===== config.mk =====
export PLATFORM = asap7
export DESIGN_NAME = alu_arbiter_flat
export DESIGN_NICKNAME = d
export VERILOG_FILES = /design/src/rtl/alu_arbiter_if.sv /design/src/rtl/alu_arbiter.sv /design/src/flat_wrapper.sv
export SDC_FILE = /design/constraint.sdc
export NUM_CORES = 1
export LEC_CHECK = 0
export BUFFER_PORTS_ARGS = -buffer_cell BUFx2_ASAP7_75t_R
export CORE_AREA = 2 2 20.5 22.5
export CORNER = TC
export CTS_CLUSTER_DIAMETER = 30
export DETAILED_ROUTE_END_ITERATION = 10
export DIE_AREA = 0 0 22.5 24.5
export GPL_ROUTABILITY_DRIVEN = 0
export GPL_TIMING_DRIVEN = 0
export PLACE_DENSITY = 0.65
export SETUP_SLACK_MARGIN = 5.0
export SYNTH_ARGS = -nofsm -noshare
export SYNTH_HDL_FRONTEND = slang
export SYNTH_SLANG_ARGS = --single-unit

===== constraint.sdc =====
# times in ps, capacitances in fF
create_clock -name clk -period 380 [get_ports clk]
set_clock_uncertainty 5 [all_clocks]
set_input_delay 95 -clock clk [delete_from_list [all_inputs] [get_ports clk]]
set_output_delay 95 -clock clk [all_outputs]
set_load 3 [all_outputs]

===== src/rtl/alu_arbiter_if.sv =====
// Bundles the two request channels, the ALU drive/return signals, the tagged
// response channel and the status outputs of alu_arbiter. The slave modport is
// the arbiter's view. The master modport is the surrounding system's view:
// the requesters, the ALU and the response consumer.
interface alu_arbiter_if #(
   parameter int WIDTH = 32,
   parameter int SEL_W = 4,
   parameter int CNT_W = 16
);
   logic             req0_valid;
   logic             req0_ready;
   logic [WIDTH-1:0] req0_a;
   logic [WIDTH-1:0] req0_b;
   logic [SEL_W-1:0] req0_sel;
   logic             req0_cin;

   logic             req1_valid;
   logic             req1_ready;
   logic [WIDTH-1:0] req1_a;
   logic [WIDTH-1:0] req1_b;
   logic [SEL_W-1:0] req1_sel;
   logic             req1_cin;

   logic [WIDTH-1:0] alu_a;
   logic [WIDTH-1:0] alu_b;
   logic [SEL_W-1:0] alu_sel;
   logic             alu_cin;
   logic [WIDTH-1:0] alu_y;
   logic             alu_cout;
   logic             alu_neg;
   logic             alu_zero;
   logic             alu_ovf;

   logic             rsp_valid;
   logic             rsp_ready;
   logic             rsp_id;
   logic [WIDTH-1:0] rsp_y;
   logic [3:0]       rsp_flags;
   logic             rsp_err;

   logic [CNT_W-1:0] cnt0;
   logic [CNT_W-1:0] cnt1;
   logic             busy;

   modport slave (
      input  req0_valid, req0_a, req0_b, req0_sel, req0_cin,
      output req0_ready,
      input  req1_valid, req1_a, req1_b, req1_sel, req1_cin,
      output req1_ready,
      output alu_a, alu_b, alu_sel, alu_cin,
      input  alu_y, alu_cout, alu_neg, alu_zero, alu_ovf,
      output rsp_valid, rsp_id, rsp_y, rsp_flags, rsp_err,
      input  rsp_ready,
      output cnt0, cnt1, busy
   );

   modport master (
      output req0_valid, req0_a, req0_b, req0_sel, req0_cin,
      input  req0_ready,
      output req1_valid, req1_a, req1_b, req1_sel, req1_cin,
      input  req1_ready,
      input  alu_a, alu_b, alu_sel, alu_cin,
      output alu_y, alu_cout, alu_neg, alu_zero, alu_ovf,
      input  rsp_valid, rsp_id, rsp_y, rsp_flags, rsp_err,
      output rsp_ready,
      input  cnt0, cnt1, busy
   );
endinterface


===== src/rtl/alu_arbiter.sv =====
// Shares one combinational ALU between two requesters. Arbitration is
// round-robin. Each operation is accepted in IDLE and presented to the ALU for
// one ISSUE cycle. Its result is then held on a tagged response channel
// (RESP) until the consumer takes it. Illegal select codes skip the ALU and
// answer with an error response.
module alu_arbiter #(
   parameter int WIDTH   = 32,
   parameter int SEL_W   = 4,
   parameter int MAX_SEL = 5,
   parameter int CNT_W   = 16
) (
   input logic          clk,
   input logic          rst_n,
   alu_arbiter_if.slave bus
);
   localparam logic [SEL_W-1:0] MAX_SEL_C = SEL_W'(MAX_SEL);

   typedef enum logic [1:0] {IDLE, ISSUE, RESP} state_t;

   state_t state_reg, state_next;

   logic             last_grant_reg;
   logic             id_reg;
   logic [WIDTH-1:0] a_reg;
   logic [WIDTH-1:0] b_reg;
   logic [SEL_W-1:0] sel_reg;
   logic             cin_reg;
   logic [WIDTH-1:0] y_reg;
   logic [3:0]       flags_reg;
   logic             err_reg;
   logic [CNT_W-1:0] cnt0_reg;
   logic [CNT_W-1:0] cnt1_reg;

   logic             grant_id;
   logic             any_valid;
   logic             accept;
   logic             sel_legal;
   logic [WIDTH-1:0] cap_a;
   logic [WIDTH-1:0] cap_b;
   logic [SEL_W-1:0] cap_sel;
   logic             cap_cin;

   // Round-robin grant: a lone requester wins; on a tie the port that did not win last time wins.
   always_comb begin
      grant_id  = 1'b0;
      any_valid = bus.req0_valid | bus.req1_valid;
      if (bus.req0_valid && bus.req1_valid) begin
         grant_id = ~last_grant_reg;
      end else if (bus.req1_valid) begin
         grant_id = 1'b1;
      end
   end

   assign accept         = (state_reg == IDLE) && any_valid;
   assign bus.req0_ready = accept && !grant_id;
   assign bus.req1_ready = accept && grant_id;

   // Select the granted requester's operation and check its select code.
   always_comb begin
      cap_a   = bus.req0_a;
      cap_b   = bus.req0_b;
      cap_sel = bus.req0_sel;
      cap_cin = bus.req0_cin;
      if (grant_id) begin
         cap_a   = bus.req1_a;
         cap_b   = bus.req1_b;
         cap_sel = bus.req1_sel;
         cap_cin = bus.req1_cin;
      end
      sel_legal = (cap_sel <= MAX_SEL_C);
   end

   // State register.
   always_ff @(posedge clk or negedge rst_n) begin
      if (!rst_n) begin
         state_reg <= IDLE;
      end else begin
         state_reg <= state_next;
      end
   end

   // Next state: an illegal op goes straight to RESP because it never uses the ALU.
   always_comb begin
      state_next = state_reg;
      case (state_reg)
         IDLE: begin
            if (accept) begin
               state_next = sel_legal ? ISSUE : RESP;
            end
         end
         ISSUE: begin
            state_next = RESP;
         end
         RESP: begin
            if (bus.rsp_ready) begin
               state_next = IDLE;
            end
         end
         default: begin
            state_next = IDLE;
         end
      endcase
   end

   // Capture operands on accept, latch the ALU result in ISSUE, count delivered responses in RESP.
   always_ff @(posedge clk or negedge rst_n) begin
      if (!rst_n) begin
         last_grant_reg <= 1'b1;
         id_reg         <= 1'b0;
         a_reg          <= '0;
         b_reg          <= '0;
         sel_reg        <= '0;
         cin_reg        <= 1'b0;
         y_reg          <= '0;
         flags_reg      <= '0;
         err_reg        <= 1'b0;
         cnt0_reg       <= '0;
         cnt1_reg       <= '0;
      end else begin
         case (state_reg)
            IDLE: begin
               if (accept) begin
                  id_reg         <= grant_id;
                  last_grant_reg <= grant_id;
                  if (sel_legal) begin
                     // Operand registers move only for ops that reach the ALU.
                     a_reg   <= cap_a;
                     b_reg   <= cap_b;
                     sel_reg <= cap_sel;
                     cin_reg <= cap_cin;
                  end else begin
                     y_reg     <= '0;
                     flags_reg <= '0;
                     err_reg   <= 1'b1;
                  end
               end
            end
            ISSUE: begin
               y_reg     <= bus.alu_y;
               flags_reg <= {bus.alu_cout, bus.alu_neg, bus.alu_zero, bus.alu_ovf};
               err_reg   <= 1'b0;
            end
            RESP: begin
               if (bus.rsp_ready) begin
                  if (!id_reg) begin
                     if (cnt0_reg != '1) cnt0_reg <= cnt0_reg + 1'b1;
                  end else begin
                     if (cnt1_reg != '1) cnt1_reg <= cnt1_reg + 1'b1;
                  end
               end
            end
            default: begin
            end
         endcase
      end
   end

   // The ALU sees the captured registers continuously, so its inputs stay quiet between ops.
   assign bus.alu_a     = a_reg;
   assign bus.alu_b     = b_reg;
   assign bus.alu_sel   = sel_reg;
   assign bus.alu_cin   = cin_reg;

   assign bus.rsp_valid = (state_reg == RESP);
   assign bus.rsp_id    = id_reg;
   assign bus.rsp_y     = y_reg;
   assign bus.rsp_flags = flags_reg;
   assign bus.rsp_err   = err_reg;
   assign bus.cnt0      = cnt0_reg;
   assign bus.cnt1      = cnt1_reg;
   assign bus.busy      = (state_reg != IDLE);
endmodule


===== src/flat_wrapper.sv =====
// flat-port wrapper written by rule: the top's interface ports become plain ports
module alu_arbiter_flat 
#(
   parameter int WIDTH   = 32,
   parameter int SEL_W   = 4,
   parameter int MAX_SEL = 5,
   parameter int CNT_W   = 16
)
  (clk, rst_n, bus_req0_valid, bus_req0_a, bus_req0_b, bus_req0_sel, bus_req0_cin, bus_req0_ready, bus_req1_valid, bus_req1_a, bus_req1_b, bus_req1_sel, bus_req1_cin, bus_req1_ready, bus_alu_a, bus_alu_b, bus_alu_sel, bus_alu_cin, bus_alu_y, bus_alu_cout, bus_alu_neg, bus_alu_zero, bus_alu_ovf, bus_rsp_valid, bus_rsp_id, bus_rsp_y, bus_rsp_flags, bus_rsp_err, bus_rsp_ready, bus_cnt0, bus_cnt1, bus_busy);
  alu_arbiter_if #(.WIDTH(WIDTH), .SEL_W(SEL_W), .CNT_W(CNT_W)) bus_i ();
  input logic clk;
  input logic rst_n;
  input wire logic [$bits(bus_i.req0_valid)-1:0] bus_req0_valid;
  input wire logic [$bits(bus_i.req0_a)-1:0] bus_req0_a;
  input wire logic [$bits(bus_i.req0_b)-1:0] bus_req0_b;
  input wire logic [$bits(bus_i.req0_sel)-1:0] bus_req0_sel;
  input wire logic [$bits(bus_i.req0_cin)-1:0] bus_req0_cin;
  output wire logic [$bits(bus_i.req0_ready)-1:0] bus_req0_ready;
  input wire logic [$bits(bus_i.req1_valid)-1:0] bus_req1_valid;
  input wire logic [$bits(bus_i.req1_a)-1:0] bus_req1_a;
  input wire logic [$bits(bus_i.req1_b)-1:0] bus_req1_b;
  input wire logic [$bits(bus_i.req1_sel)-1:0] bus_req1_sel;
  input wire logic [$bits(bus_i.req1_cin)-1:0] bus_req1_cin;
  output wire logic [$bits(bus_i.req1_ready)-1:0] bus_req1_ready;
  output wire logic [$bits(bus_i.alu_a)-1:0] bus_alu_a;
  output wire logic [$bits(bus_i.alu_b)-1:0] bus_alu_b;
  output wire logic [$bits(bus_i.alu_sel)-1:0] bus_alu_sel;
  output wire logic [$bits(bus_i.alu_cin)-1:0] bus_alu_cin;
  input wire logic [$bits(bus_i.alu_y)-1:0] bus_alu_y;
  input wire logic [$bits(bus_i.alu_cout)-1:0] bus_alu_cout;
  input wire logic [$bits(bus_i.alu_neg)-1:0] bus_alu_neg;
  input wire logic [$bits(bus_i.alu_zero)-1:0] bus_alu_zero;
  input wire logic [$bits(bus_i.alu_ovf)-1:0] bus_alu_ovf;
  output wire logic [$bits(bus_i.rsp_valid)-1:0] bus_rsp_valid;
  output wire logic [$bits(bus_i.rsp_id)-1:0] bus_rsp_id;
  output wire logic [$bits(bus_i.rsp_y)-1:0] bus_rsp_y;
  output wire logic [$bits(bus_i.rsp_flags)-1:0] bus_rsp_flags;
  output wire logic [$bits(bus_i.rsp_err)-1:0] bus_rsp_err;
  input wire logic [$bits(bus_i.rsp_ready)-1:0] bus_rsp_ready;
  output wire logic [$bits(bus_i.cnt0)-1:0] bus_cnt0;
  output wire logic [$bits(bus_i.cnt1)-1:0] bus_cnt1;
  output wire logic [$bits(bus_i.busy)-1:0] bus_busy;
  assign bus_i.req0_valid = bus_req0_valid;
  assign bus_i.req0_a = bus_req0_a;
  assign bus_i.req0_b = bus_req0_b;
  assign bus_i.req0_sel = bus_req0_sel;
  assign bus_i.req0_cin = bus_req0_cin;
  assign bus_req0_ready = bus_i.req0_ready;
  assign bus_i.req1_valid = bus_req1_valid;
  assign bus_i.req1_a = bus_req1_a;
  assign bus_i.req1_b = bus_req1_b;
  assign bus_i.req1_sel = bus_req1_sel;
  assign bus_i.req1_cin = bus_req1_cin;
  assign bus_req1_ready = bus_i.req1_ready;
  assign bus_alu_a = bus_i.alu_a;
  assign bus_alu_b = bus_i.alu_b;
  assign bus_alu_sel = bus_i.alu_sel;
  assign bus_alu_cin = bus_i.alu_cin;
  assign bus_i.alu_y = bus_alu_y;
  assign bus_i.alu_cout = bus_alu_cout;
  assign bus_i.alu_neg = bus_alu_neg;
  assign bus_i.alu_zero = bus_alu_zero;
  assign bus_i.alu_ovf = bus_alu_ovf;
  assign bus_rsp_valid = bus_i.rsp_valid;
  assign bus_rsp_id = bus_i.rsp_id;
  assign bus_rsp_y = bus_i.rsp_y;
  assign bus_rsp_flags = bus_i.rsp_flags;
  assign bus_rsp_err = bus_i.rsp_err;
  assign bus_i.rsp_ready = bus_rsp_ready;
  assign bus_cnt0 = bus_i.cnt0;
  assign bus_cnt1 = bus_i.cnt1;
  assign bus_busy = bus_i.busy;
  alu_arbiter #(.WIDTH(WIDTH), .SEL_W(SEL_W), .MAX_SEL(MAX_SEL), .CNT_W(CNT_W)) u_core (.clk(clk), .rst_n(rst_n), .bus(bus_i));
endmodule

==> impl_metrics.ini, run 1 <==
[power_and_ir_drop]
vdd_ir_drop_max_v = 0.00313
power.density_cell_area_mw_per_mm2 = 16400
cellLeakagePower_nw = 112

[sta]
maxClockFrequency_mhz = 2760
finalCriticalPeriod_ps = 362
fin_ws_ps = 18.1
final_max_slew_viol_count = 0
final_min_period_over_clock_period = 0.952
tightest_slew_ps = 152
setup_violations = 0
timing.max_slew.rel_slack = 0.525
grt_setup_unrepaired = no
totalNegativeSetupSlack_ps = 0
fin_worst_hold_slack_ps = 18.1
report.final.hold_viol_count = 0

[finish]
area_growth_syn_to_layout_pct = 37.3
nets = 1469
final_design_area_no_fill_um2 = 152
ratio_of_cells_with_drive_above_1_in_the_final_layout = 0.485
diodes_inserted = 0

[global_routing]
global_route.usage.m4 = 0.0565
grt-busiest-layer = M2
via_count_of_the_first_global_routing_pass = 8591
grt.m3_usage = 0.130
grt_first_pass_wirelength_um = 5040
grt.m2_usage = 0.148
grt_max_degree = 54
groute.usage.overall = 0.0731
grt_remaining_overflow = 0

[logic_synthesis]
yosysTopAreaCell = DFFASRHQNx1_ASAP7_75t_R
yosys_warnings = 1
postSynthRegisterBits = 142
syn-cell-area_um2 = 111
post_synth_inst_count = 801
synth_common_cells = INVx1_ASAP7_75t_R, DFFASRHQNx1_ASAP7_75t_R, AO21x1_ASAP7_75t_R
mean_area_per_synthesized_cell_um2 = 0.138
synth.distinct_cells = 26
synthArstFlopShare = 1.00
synthTopCellsByArea = DFFASRHQNx1_ASAP7_75t_R, AO21x1_ASAP7_75t_R, OAI21x1_ASAP7_75t_R
flip_flop_cell_with_the_highest_count_after_synthesis = DFFASRHQNx1_ASAP7_75t_R
synth.most_common_cell = INVx1_ASAP7_75t_R
synth_largest_type_area_fraction = 0.486
seq_area_frac_synth = 0.486

[worst_setup_path]
timing.critical_path.fanout_max = 4
arrival_ps = 262
cpPeakStageDelay_ps = 61
r2r-start = u_core.last_grant_reg$_DFFE_PN1P_
worst-setup-path-type = reg2out
cp-end-kind = output port
worst_path_dominant_cell_family = buffers and inverters
critPathLaunchType = flip-flop
cpMaxStageDelayCell = DFFASRHQNx1_ASAP7_75t_R
crit_required_ps = 280
cp_num_buf_inv = 4
crit_top_cell = BUFx6f_ASAP7_75t_R
timing.critical_path.cells = INVx1, AO21x1, BUFx6f, BUFx12f, AND2x4, BUFx6f
launch_point_of_the_worst_path = u_core.last_grant_reg$_DFFE_PN1P_

[routing]
routedWlPerCell_um = 2.32
drtPass1Iterations = 5
postRouteAntennaNets = 0
vias_per_cell = 6.21
dr_total_vias = 9024
number_of_drc_markers_in_iteration_0 = 125
route.final.wire_length_um = 3370
drc = 0

[clock_network]
numCtsBuffers = 17
number_of_clock_sinks_seen_by_cts = 142
clk_path_buf_depth = 2
insertion_delay_ps = 87
h_tree_levels = 4
cts.reportedPaths.clkPinSlew_ps = 15
clock_tree_from_tritoncts = done
ctsRootBufferMaster = BUFx4_ASAP7_75t_R
cts_hold_buf = 0

[die]
chipHeight_um = 24.5
ioPinCount = 322
floorplan.initialDensity = 0.297
design.core.area_um2 = 373
die_x_um = 22.5
core.rowCount = 75
dieArea_um2 = 551

[placement]
io_buffer_count = 321
placedInstanceArea_um2 = 146
placement.setup.worst_slack_ps = -1.96
dp.final_hpwl_um = 2740

[status]
outcome = complete, no violations

[min_path]
min-delay-path-class = in2async

[flow_run]
max_cap_viol_count = 0
## final cells by class
class / count / area, µm²
Buffer: 52 / 4.43
Clock buffer: 24 / 4.71
Clock inverter: 7 / 0.569
Fill cell: 1938 / 221
Inverter: 150 / 6.56
Multi-Input combinational cell: 456 / 46.5
Sequential cell: 142 / 53.8
Tap cell: 150 / 4.37
Tie cell: 142 / 6.21
Timing Repair Buffer: 329 / 25.0
## what timing repair did
item                       4_1_cts  5_1_grt
setup buffers                    3        3
resized for setup               12        5
pin swaps                        0        1
setup endpoints to repair        2        2
cloned                           0        0
## layer usage
layer | vias to the layer above | share of wire | wire length (µm)
M3 | 636 | 0.41 | 1390
M4 | 160 | 0.16 | 541
M2 | 4779 | 0.36 | 1210
M5 | 0 | 0.069 | 233
M1 | 3449 | - | -
M7 | - | 0 | 0
M6 | 0 | 0 | 0
## report_power, final
part	switching, mW	internal, mW
combinational	0.635	0.598
sequential	0.122	0.690
clock	0.182	0.262
total	0.939	1.55
## cell usage in the layout, fill, tap and decap left out, types with 3 or more instances in the layout
cell type	netlist	final
BUFx2_ASAP7_75t_R	40	356
INVx1_ASAP7_75t_R	150	150
DFFASRHQNx1_ASAP7_75t_R	142	142
TIEHIx1_ASAP7_75t_R	1	142
AO21x1_ASAP7_75t_R	114	114
AND2x2_ASAP7_75t_R	79	78
OAI21x1_ASAP7_75t_R	75	75
OA21x2_ASAP7_75t_R	74	74
OA211x2_ASAP7_75t_R	40	40
BUFx10_ASAP7_75t_R	0	20
BUFx3_ASAP7_75t_R	11	16
XNOR2x2_ASAP7_75t_R	16	16
OR3x1_ASAP7_75t_R	14	14
OR4x1_ASAP7_75t_R	12	12
OR2x2_ASAP7_75t_R	7	7
NOR2x1_ASAP7_75t_R	6	5
INVx3_ASAP7_75t_R	0	4
AND3x1_ASAP7_75t_R	3	3
BUFx6f_ASAP7_75t_R	0	3
AND4x1_ASAP7_75t_R	3	3
OR5x1_ASAP7_75t_R	3	3
BUFx8_ASAP7_75t_R	0	3
## final timing paths
path	cells past startpoint	to	slack [ps]
worst max-delay path	6	bus_req0_ready	18
worst min-delay path	1	u_core.bus.cnt0[9]$_DFFE_PN0P_	18
worst max register to register	9	u_core.bus.alu_b[29]$_DFFE_PN0P_	44
worst min register to register	1	u_core.bus.rsp_err$_DFFE_PN0P_	52
max in group asynchronous	2	u_core.bus.alu_b[10]$_DFFE_PN0P_	218
min in group clk	2	u_core.bus.rsp_y[16]$_DFFE_PN0P_	34
## cells by family (layout without fill, tap and decap cells)
| kind of cell | Yosys count | count (layout) | synth area share |
|---|---|---|---|
| other | 1 | 142 | 0.000395 |
| AND/OR/NAND/NOR | 132 | 132 | 0.109 |
| XOR/XNOR | 18 | 18 | 0.0263 |
| flip-flops | 142 | 142 | 0.486 |
| buffers and inverters | 202 | 562 | 0.0952 |
| AO/OA/AOI/OAI | 306 | 306 | 0.284 |
## per-stage QoR
step | std cells | util | power, mW
after detailed placement | 1415 | 0.391 | 2.06
after global placement | 1413 | 0.388 | 2.04
after CTS | 1449 | 0.407 | 2.51
after floorplan | 942 | - | 1.68
after global routing | 1452 | 0.408 | 2.60
final | 1452 | 0.408 | 2.49
(Power assumes the default switching activity.)
==> inputs of run 2 (changes only) <==
Settings changed: MAX_ROUTING_LAYER set to M5.
==> run 2 against run 1 <==
Hold slack better by 0.67 ps. Flip-flop and latch count unchanged. Clock-buffer cell count unchanged. First-iteration DRC count up 19%. Sequential share of layout area unchanged. Via count about the same. Global-route usage up 2.2 points. Critical path depth unchanged. Fmax about the same. Combinational power about the same. Cell area unchanged.
==> impl_metrics.ini, run 2 (synthesized netlist as in run 1, its figures left out) <==
[power_and_ir_drop]
vdd_ir_drop_max_v = 0.00313
power_report.internal_total_mw = 1.55
power.density_cell_area_mw_per_mm2 = 16400
p_switching_mw = 0.940
cellLeakagePower_nw = 112
total_power_mw = 2.49
pwr-share-seq = 0.326
comb_power_share = 0.496
power_switching_share = 0.378
clock_power_frac = 0.178

[placement]
io_buffer_count = 321
dp.final_hpwl_um = 2740
placedInstanceArea_um2 = 146
placed_cells_incl_taps = 1415

[finish]
diodes_inserted = 0
nets = 1469
ratio_of_cells_with_drive_above_1_in_the_final_layout = 0.485
area_growth_syn_to_layout_pct = 37.3
finalNonFillerCells = 1452
final_design_area_no_fill_um2 = 152
most-common-layout-cells = BUFx2_ASAP7_75t_R, INVx1_ASAP7_75t_R, DFFASRHQNx1_ASAP7_75t_R, TIEHIx1_ASAP7_75t_R, AO21x1_ASAP7_75t_R
final_common_cell = BUFx2_ASAP7_75t_R

[sta]
timing.max_slew.rel_slack = 0.507
report.final.hold_viol_count = 0
maxClockFrequency_mhz = 2770
grt_setup_unrepaired = no
setup_violations = 0
tightest_slew_ps = 158
fin_worst_hold_slack_ps = 18.7
final_max_slew_viol_count = 0
final_min_period_over_clock_period = 0.951
finalCriticalPeriod_ps = 362

[global_routing]
grt_first_pass_wirelength_um = 5010
via_count_of_the_first_global_routing_pass = 8644
grt_remaining_overflow = 0
grt_max_degree = 54
groute.usage.overall = 0.0953

[min_path]
min-delay-path-class = in2async

[die]
chipHeight_um = 24.5
core.rowCount = 75
design.core.area_um2 = 373
ioPinCount = 322
floorplan.initialDensity = 0.297
die_x_um = 22.5
dieArea_um2 = 551

[clock_network]
numCtsBuffers = 17
number_of_clock_sinks_seen_by_cts = 142
clock_tree_from_tritoncts = done
clk_path_buf_depth = 2
h_tree_levels = 4
insertion_delay_ps = 86
ctsRootBufferMaster = BUFx4_ASAP7_75t_R
cts.reportedPaths.clkPinSlew_ps = 15

[routing]
drtPass1Iterations = 4
dr_total_vias = 9023
routedWlPerCell_um = 2.32
postRouteAntennaNets = 0
route.final.wire_length_um = 3370
number_of_drc_markers_in_iteration_0 = 149
vias_per_cell = 6.21
drc = 0

[worst_setup_path]
crit_required_ps = 280
timing.reg2reg.setup_slack_ps = 44
critPathLaunchType = flip-flop
timing.critical_path.fanout_max = 4
arrival_ps = 262
cp-end-kind = output port
worst-setup-path-type = reg2out

[status]
outcome = complete, no violations

[flow_run]
max_cap_viol_count = 0
## run 2: cell counts in the layout (fill, tap and decap cells not counted)
No cell type changed its count.
## run 2: layer usage
| layer | vias up | track usage | routed length, µm |
|---|---|---|---|
| M3 | 611 | 0.127 | 1370 |
| M4 | 153 | 0.0544 | 523 |
| M7 | - | - | 0 |
| M5 | 0 | 0.0318 | 248 |
| M2 | 4810 | 0.151 | 1230 |
| M6 | 0 | - | 0 |
| M1 | 3449 | - | - |
## run 2: final cells by class
type	count	area, µm²
clock buffer	24	4.71
tie	142	6.21
buffer	52	4.43
sequential	142	53.8
fill	1938	221
tap	150	4.37
timing repair buffer	329	25.0
clock inverter	7	0.569
inverter	150	6.56
multi-input combinational	456	46.5
## run 2: power by group through the flow
stage / clock network (mW) / logic, mW / registers, mW
after floorplan: 0 / 0.874 / 0.810
after global placement: 0 / 1.22 / 0.824
after detailed placement: 0 / 1.23 / 0.826
after CTS: 0.451 / 1.25 / 0.814
after global routing: 0.465 / 1.31 / 0.825
final: 0.443 / 1.23 / 0.812
## run 2: path summary, 6_finish.rpt
kind / endpoint / cells after the start / startpoint
setup / recovery: bus_req0_ready / 6 / u_core.last_grant_reg$_DFFE_PN1P_
hold / removal: u_core.bus.cnt0[9]$_DFFE_PN0P_ / 1 / rst_n
setup reg to reg: u_core.bus.rsp_y[0]$_DFFE_PN0P_ / 9 / u_core.last_grant_reg$_DFFE_PN1P_
hold reg to reg: u_core.bus.rsp_err$_DFFE_PN0P_ / 1 / u_core.bus.rsp_err$_DFFE_PN0P_
max in group asynchronous: u_core.last_grant_reg$_DFFE_PN1P_ / 2 / rst_n
min in group clk: u_core.bus.rsp_y[16]$_DFFE_PN0P_ / 2 / bus_alu_y[16]
## run 2: critical path, stage by stage, from the launching register on
cell                     delay [ps]
DFFASRHQNx1_ASAP7_75t_R          61
INVx1_ASAP7_75t_R                16
AO21x1_ASAP7_75t_R               23
BUFx6f_ASAP7_75t_R               22
BUFx12f_ASAP7_75t_R              17
AND2x4_ASAP7_75t_R               17
BUFx6f_ASAP7_75t_R               16
## run 2: what timing repair did
action / in CTS / in global routing
gates resized for setup: 12 / 5
hold buffers: 0 / 0
setup endpoints to repair: 2 / 2
setup buffers: 3 / 3
pin swaps: 0 / 1
## run 2: stage by stage
stage	TNS [ps]	worst slack, ps	util
2_1_floorplan	0	61.8	-
3_3_place_gp	-98.1	-95.7	0.388
3_5_place_dp	-16.2	-2.03	0.391
4_1_cts	0	5.04	0.407
5_1_grt	0	4.98	0.408
6_report	0	18.5	0.408
==> inputs of run 3 (changes only) <==
Settings changed: CTS_BUF_LIST set to BUFx8_ASAP7_75t_R.
Clock period 380 ps to 460 ps, I/O delays scaled along.
==> run 3 against run 2 <==
Worst setup slack improved by 10 ps. Die area is the same. Cell area down 1.4%. Non-clock buffer count shrank 6. Power shrank 21%. Cell count shrank 0.41%. Core utilization is 0.59 points lower.
==> impl_metrics.ini, run 3 (synthesized netlist as in run 1, its figures left out) <==
[sta]
report.final.hold_viol_count = 0
final_min_period_over_clock_period = 0.937
tightest_slew_ps = 154
final_max_slew_viol_count = 0
timing.max_slew.rel_slack = 0.518
finalCriticalPeriod_ps = 431
grt_setup_unrepaired = no
maxClockFrequency_mhz = 2320
setup_violations = 0
totalNegativeSetupSlack_ps = 0

[clock_network]
cts_repair_resize_count = 0
clk_path_buf_depth = 2
number_of_clock_sinks_seen_by_cts = 142
ctsRootBufferMaster = BUFx8_ASAP7_75t_R
cts_post_setup_buffers_inserted = 0
h_tree_levels = 4
clock_tree_from_tritoncts = done
cts_hold_buf = 0
insertion_delay_ps = 65
cts.reportedPaths.clkPinSlew_ps = 16
numCtsBuffers = 17

[global_routing]
via_count_of_the_first_global_routing_pass = 8625
grt_max_degree = 54
grt_first_pass_wirelength_um = 4990
grt_remaining_overflow = 0
groute.usage.overall = 0.0950

[placement]
io_buffer_count = 321
dp.final_hpwl_um = 2740

[die]
dieArea_um2 = 551
chipHeight_um = 24.5
design.core.area_um2 = 373
floorplan.initialDensity = 0.297
core.rowCount = 75
ioPinCount = 322
die_x_um = 22.5

[finish]
final_common_cell = BUFx2_ASAP7_75t_R
fill_cell_instance_count_of_the_final_layout = 1952
most-common-layout-cells = BUFx2_ASAP7_75t_R, INVx1_ASAP7_75t_R, DFFASRHQNx1_ASAP7_75t_R, TIEHIx1_ASAP7_75t_R, AO21x1_ASAP7_75t_R
nets = 1463
area_growth_syn_to_layout_pct = 35.3
ratio_of_cells_with_drive_above_1_in_the_final_layout = 0.481
diodes_inserted = 0

[worst_setup_path]
critPathLaunchType = flip-flop
timing.critical_path.cells = INVx1, AO21x1, BUFx3, BUFx2, NOR2x1, BUFx2
timing.critical_path.fanout_max = 10
worst-setup-path-type = reg2out
crit_top_cell = BUFx2_ASAP7_75t_R
cp_num_buf_inv = 4
cpMaxStageDelayCell = DFFASRHQNx1_ASAP7_75t_R
worst_path_dominant_cell_family = buffers and inverters
cp-end-kind = output port
cpPeakStageDelay_ps = 77
crit_required_ps = 340
arrival_ps = 311

[power_and_ir_drop]
total_power_mw = 1.97
vdd_ir_drop_max_v = 0.00217
power.density_cell_area_mw_per_mm2 = 13200
cellLeakagePower_nw = 108

[routing]
postRouteAntennaNets = 0
drtPass1Iterations = 4
vias_per_cell = 6.21
route.final.wire_length_um = 3360
routedWlPerCell_um = 2.32
number_of_drc_markers_in_iteration_0 = 149
dr_total_vias = 8977
drc = 0

[min_path]
min-delay-path-class = reg2reg

[flow_run]
max_cap_viol_count = 0

[status]
outcome = complete, no violations
## run 3: changes by cell type in the layout (fill, tap and decap cells not counted), sizes merged
| cell | delta |
|---|---|
| BUF | -10 |
| INV | +4 |
## run 3: final timing paths
path                                                   start  slack [ps]                                end  cells after the start
setup / recovery           u_core.last_grant_reg$_DFFE_PN1P_          29                     bus_req1_ready                      6
hold / removal                u_core.bus.rsp_err$_DFFE_PN0P_          52     u_core.bus.rsp_err$_DFFE_PN0P_                      1
setup reg to reg           u_core.last_grant_reg$_DFFE_PN1P_         117    u_core.bus.rsp_y[0]$_DFFE_PN0P_                      8
hold reg to reg               u_core.bus.rsp_err$_DFFE_PN0P_          52     u_core.bus.rsp_err$_DFFE_PN0P_                      1
max in group asynchronous                              rst_n         260  u_core.last_grant_reg$_DFFE_PN1P_                      2
min in group asynchronous                              rst_n          60     u_core.bus.cnt0[9]$_DFFE_PN0P_                      1
## run 3: metrics by stage
step | utilization | cell area [µm²] | setup WS, ps | std cells | hold slack (ps)
2_1_floorplan | - | 117 | 114 | 942 | 50.1
3_3_place_gp | 0.388 | 145 | -35.7 | 1413 | 52.1
3_5_place_dp | 0.391 | 146 | 38.0 | 1415 | 52.5
4_1_cts | 0.402 | 150 | 21.5 | 1446 | 52.3
5_1_grt | 0.402 | 150 | 11.0 | 1446 | 53.6
6_report | 0.402 | 150 | 28.8 | 1446 | 52.1
## run 3: layout make-up
class / instances / area [µm²] / share of cell area
sequential: 142 / 53.8 / 0.359
multi-input combinational: 456 / 46.4 / 0.309
timing repair buffer: 323 / 24.3 / 0.162
inverter: 150 / 6.56 / 0.0437
tie: 142 / 6.21 / 0.0414
tap: 150 / 4.37 / 0.0292
buffer: 52 / 3.99 / 0.0266
clock buffer: 20 / 3.50 / 0.0233
clock inverter: 11 / 0.802 / 0.00535
## run 3: routing by layer
layer	up-vias	global-route usage	wire, µm
M5	0	0.0321	252
M6	0	-	0
M4	158	0.0544	521
M2	4772	0.150	1230
M1	3437	-	-
M7	-	-	0
M3	610	0.126	1350
## run 3: where the power goes
group	internal, mW	leakage [nW]	switching (mW)	total [mW]
clock network	0.155	5.62	0.143	0.298
logic	0.482	77.0	0.520	1.00
registers	0.570	25.2	0.103	0.672
total	1.21	108	0.766	1.97
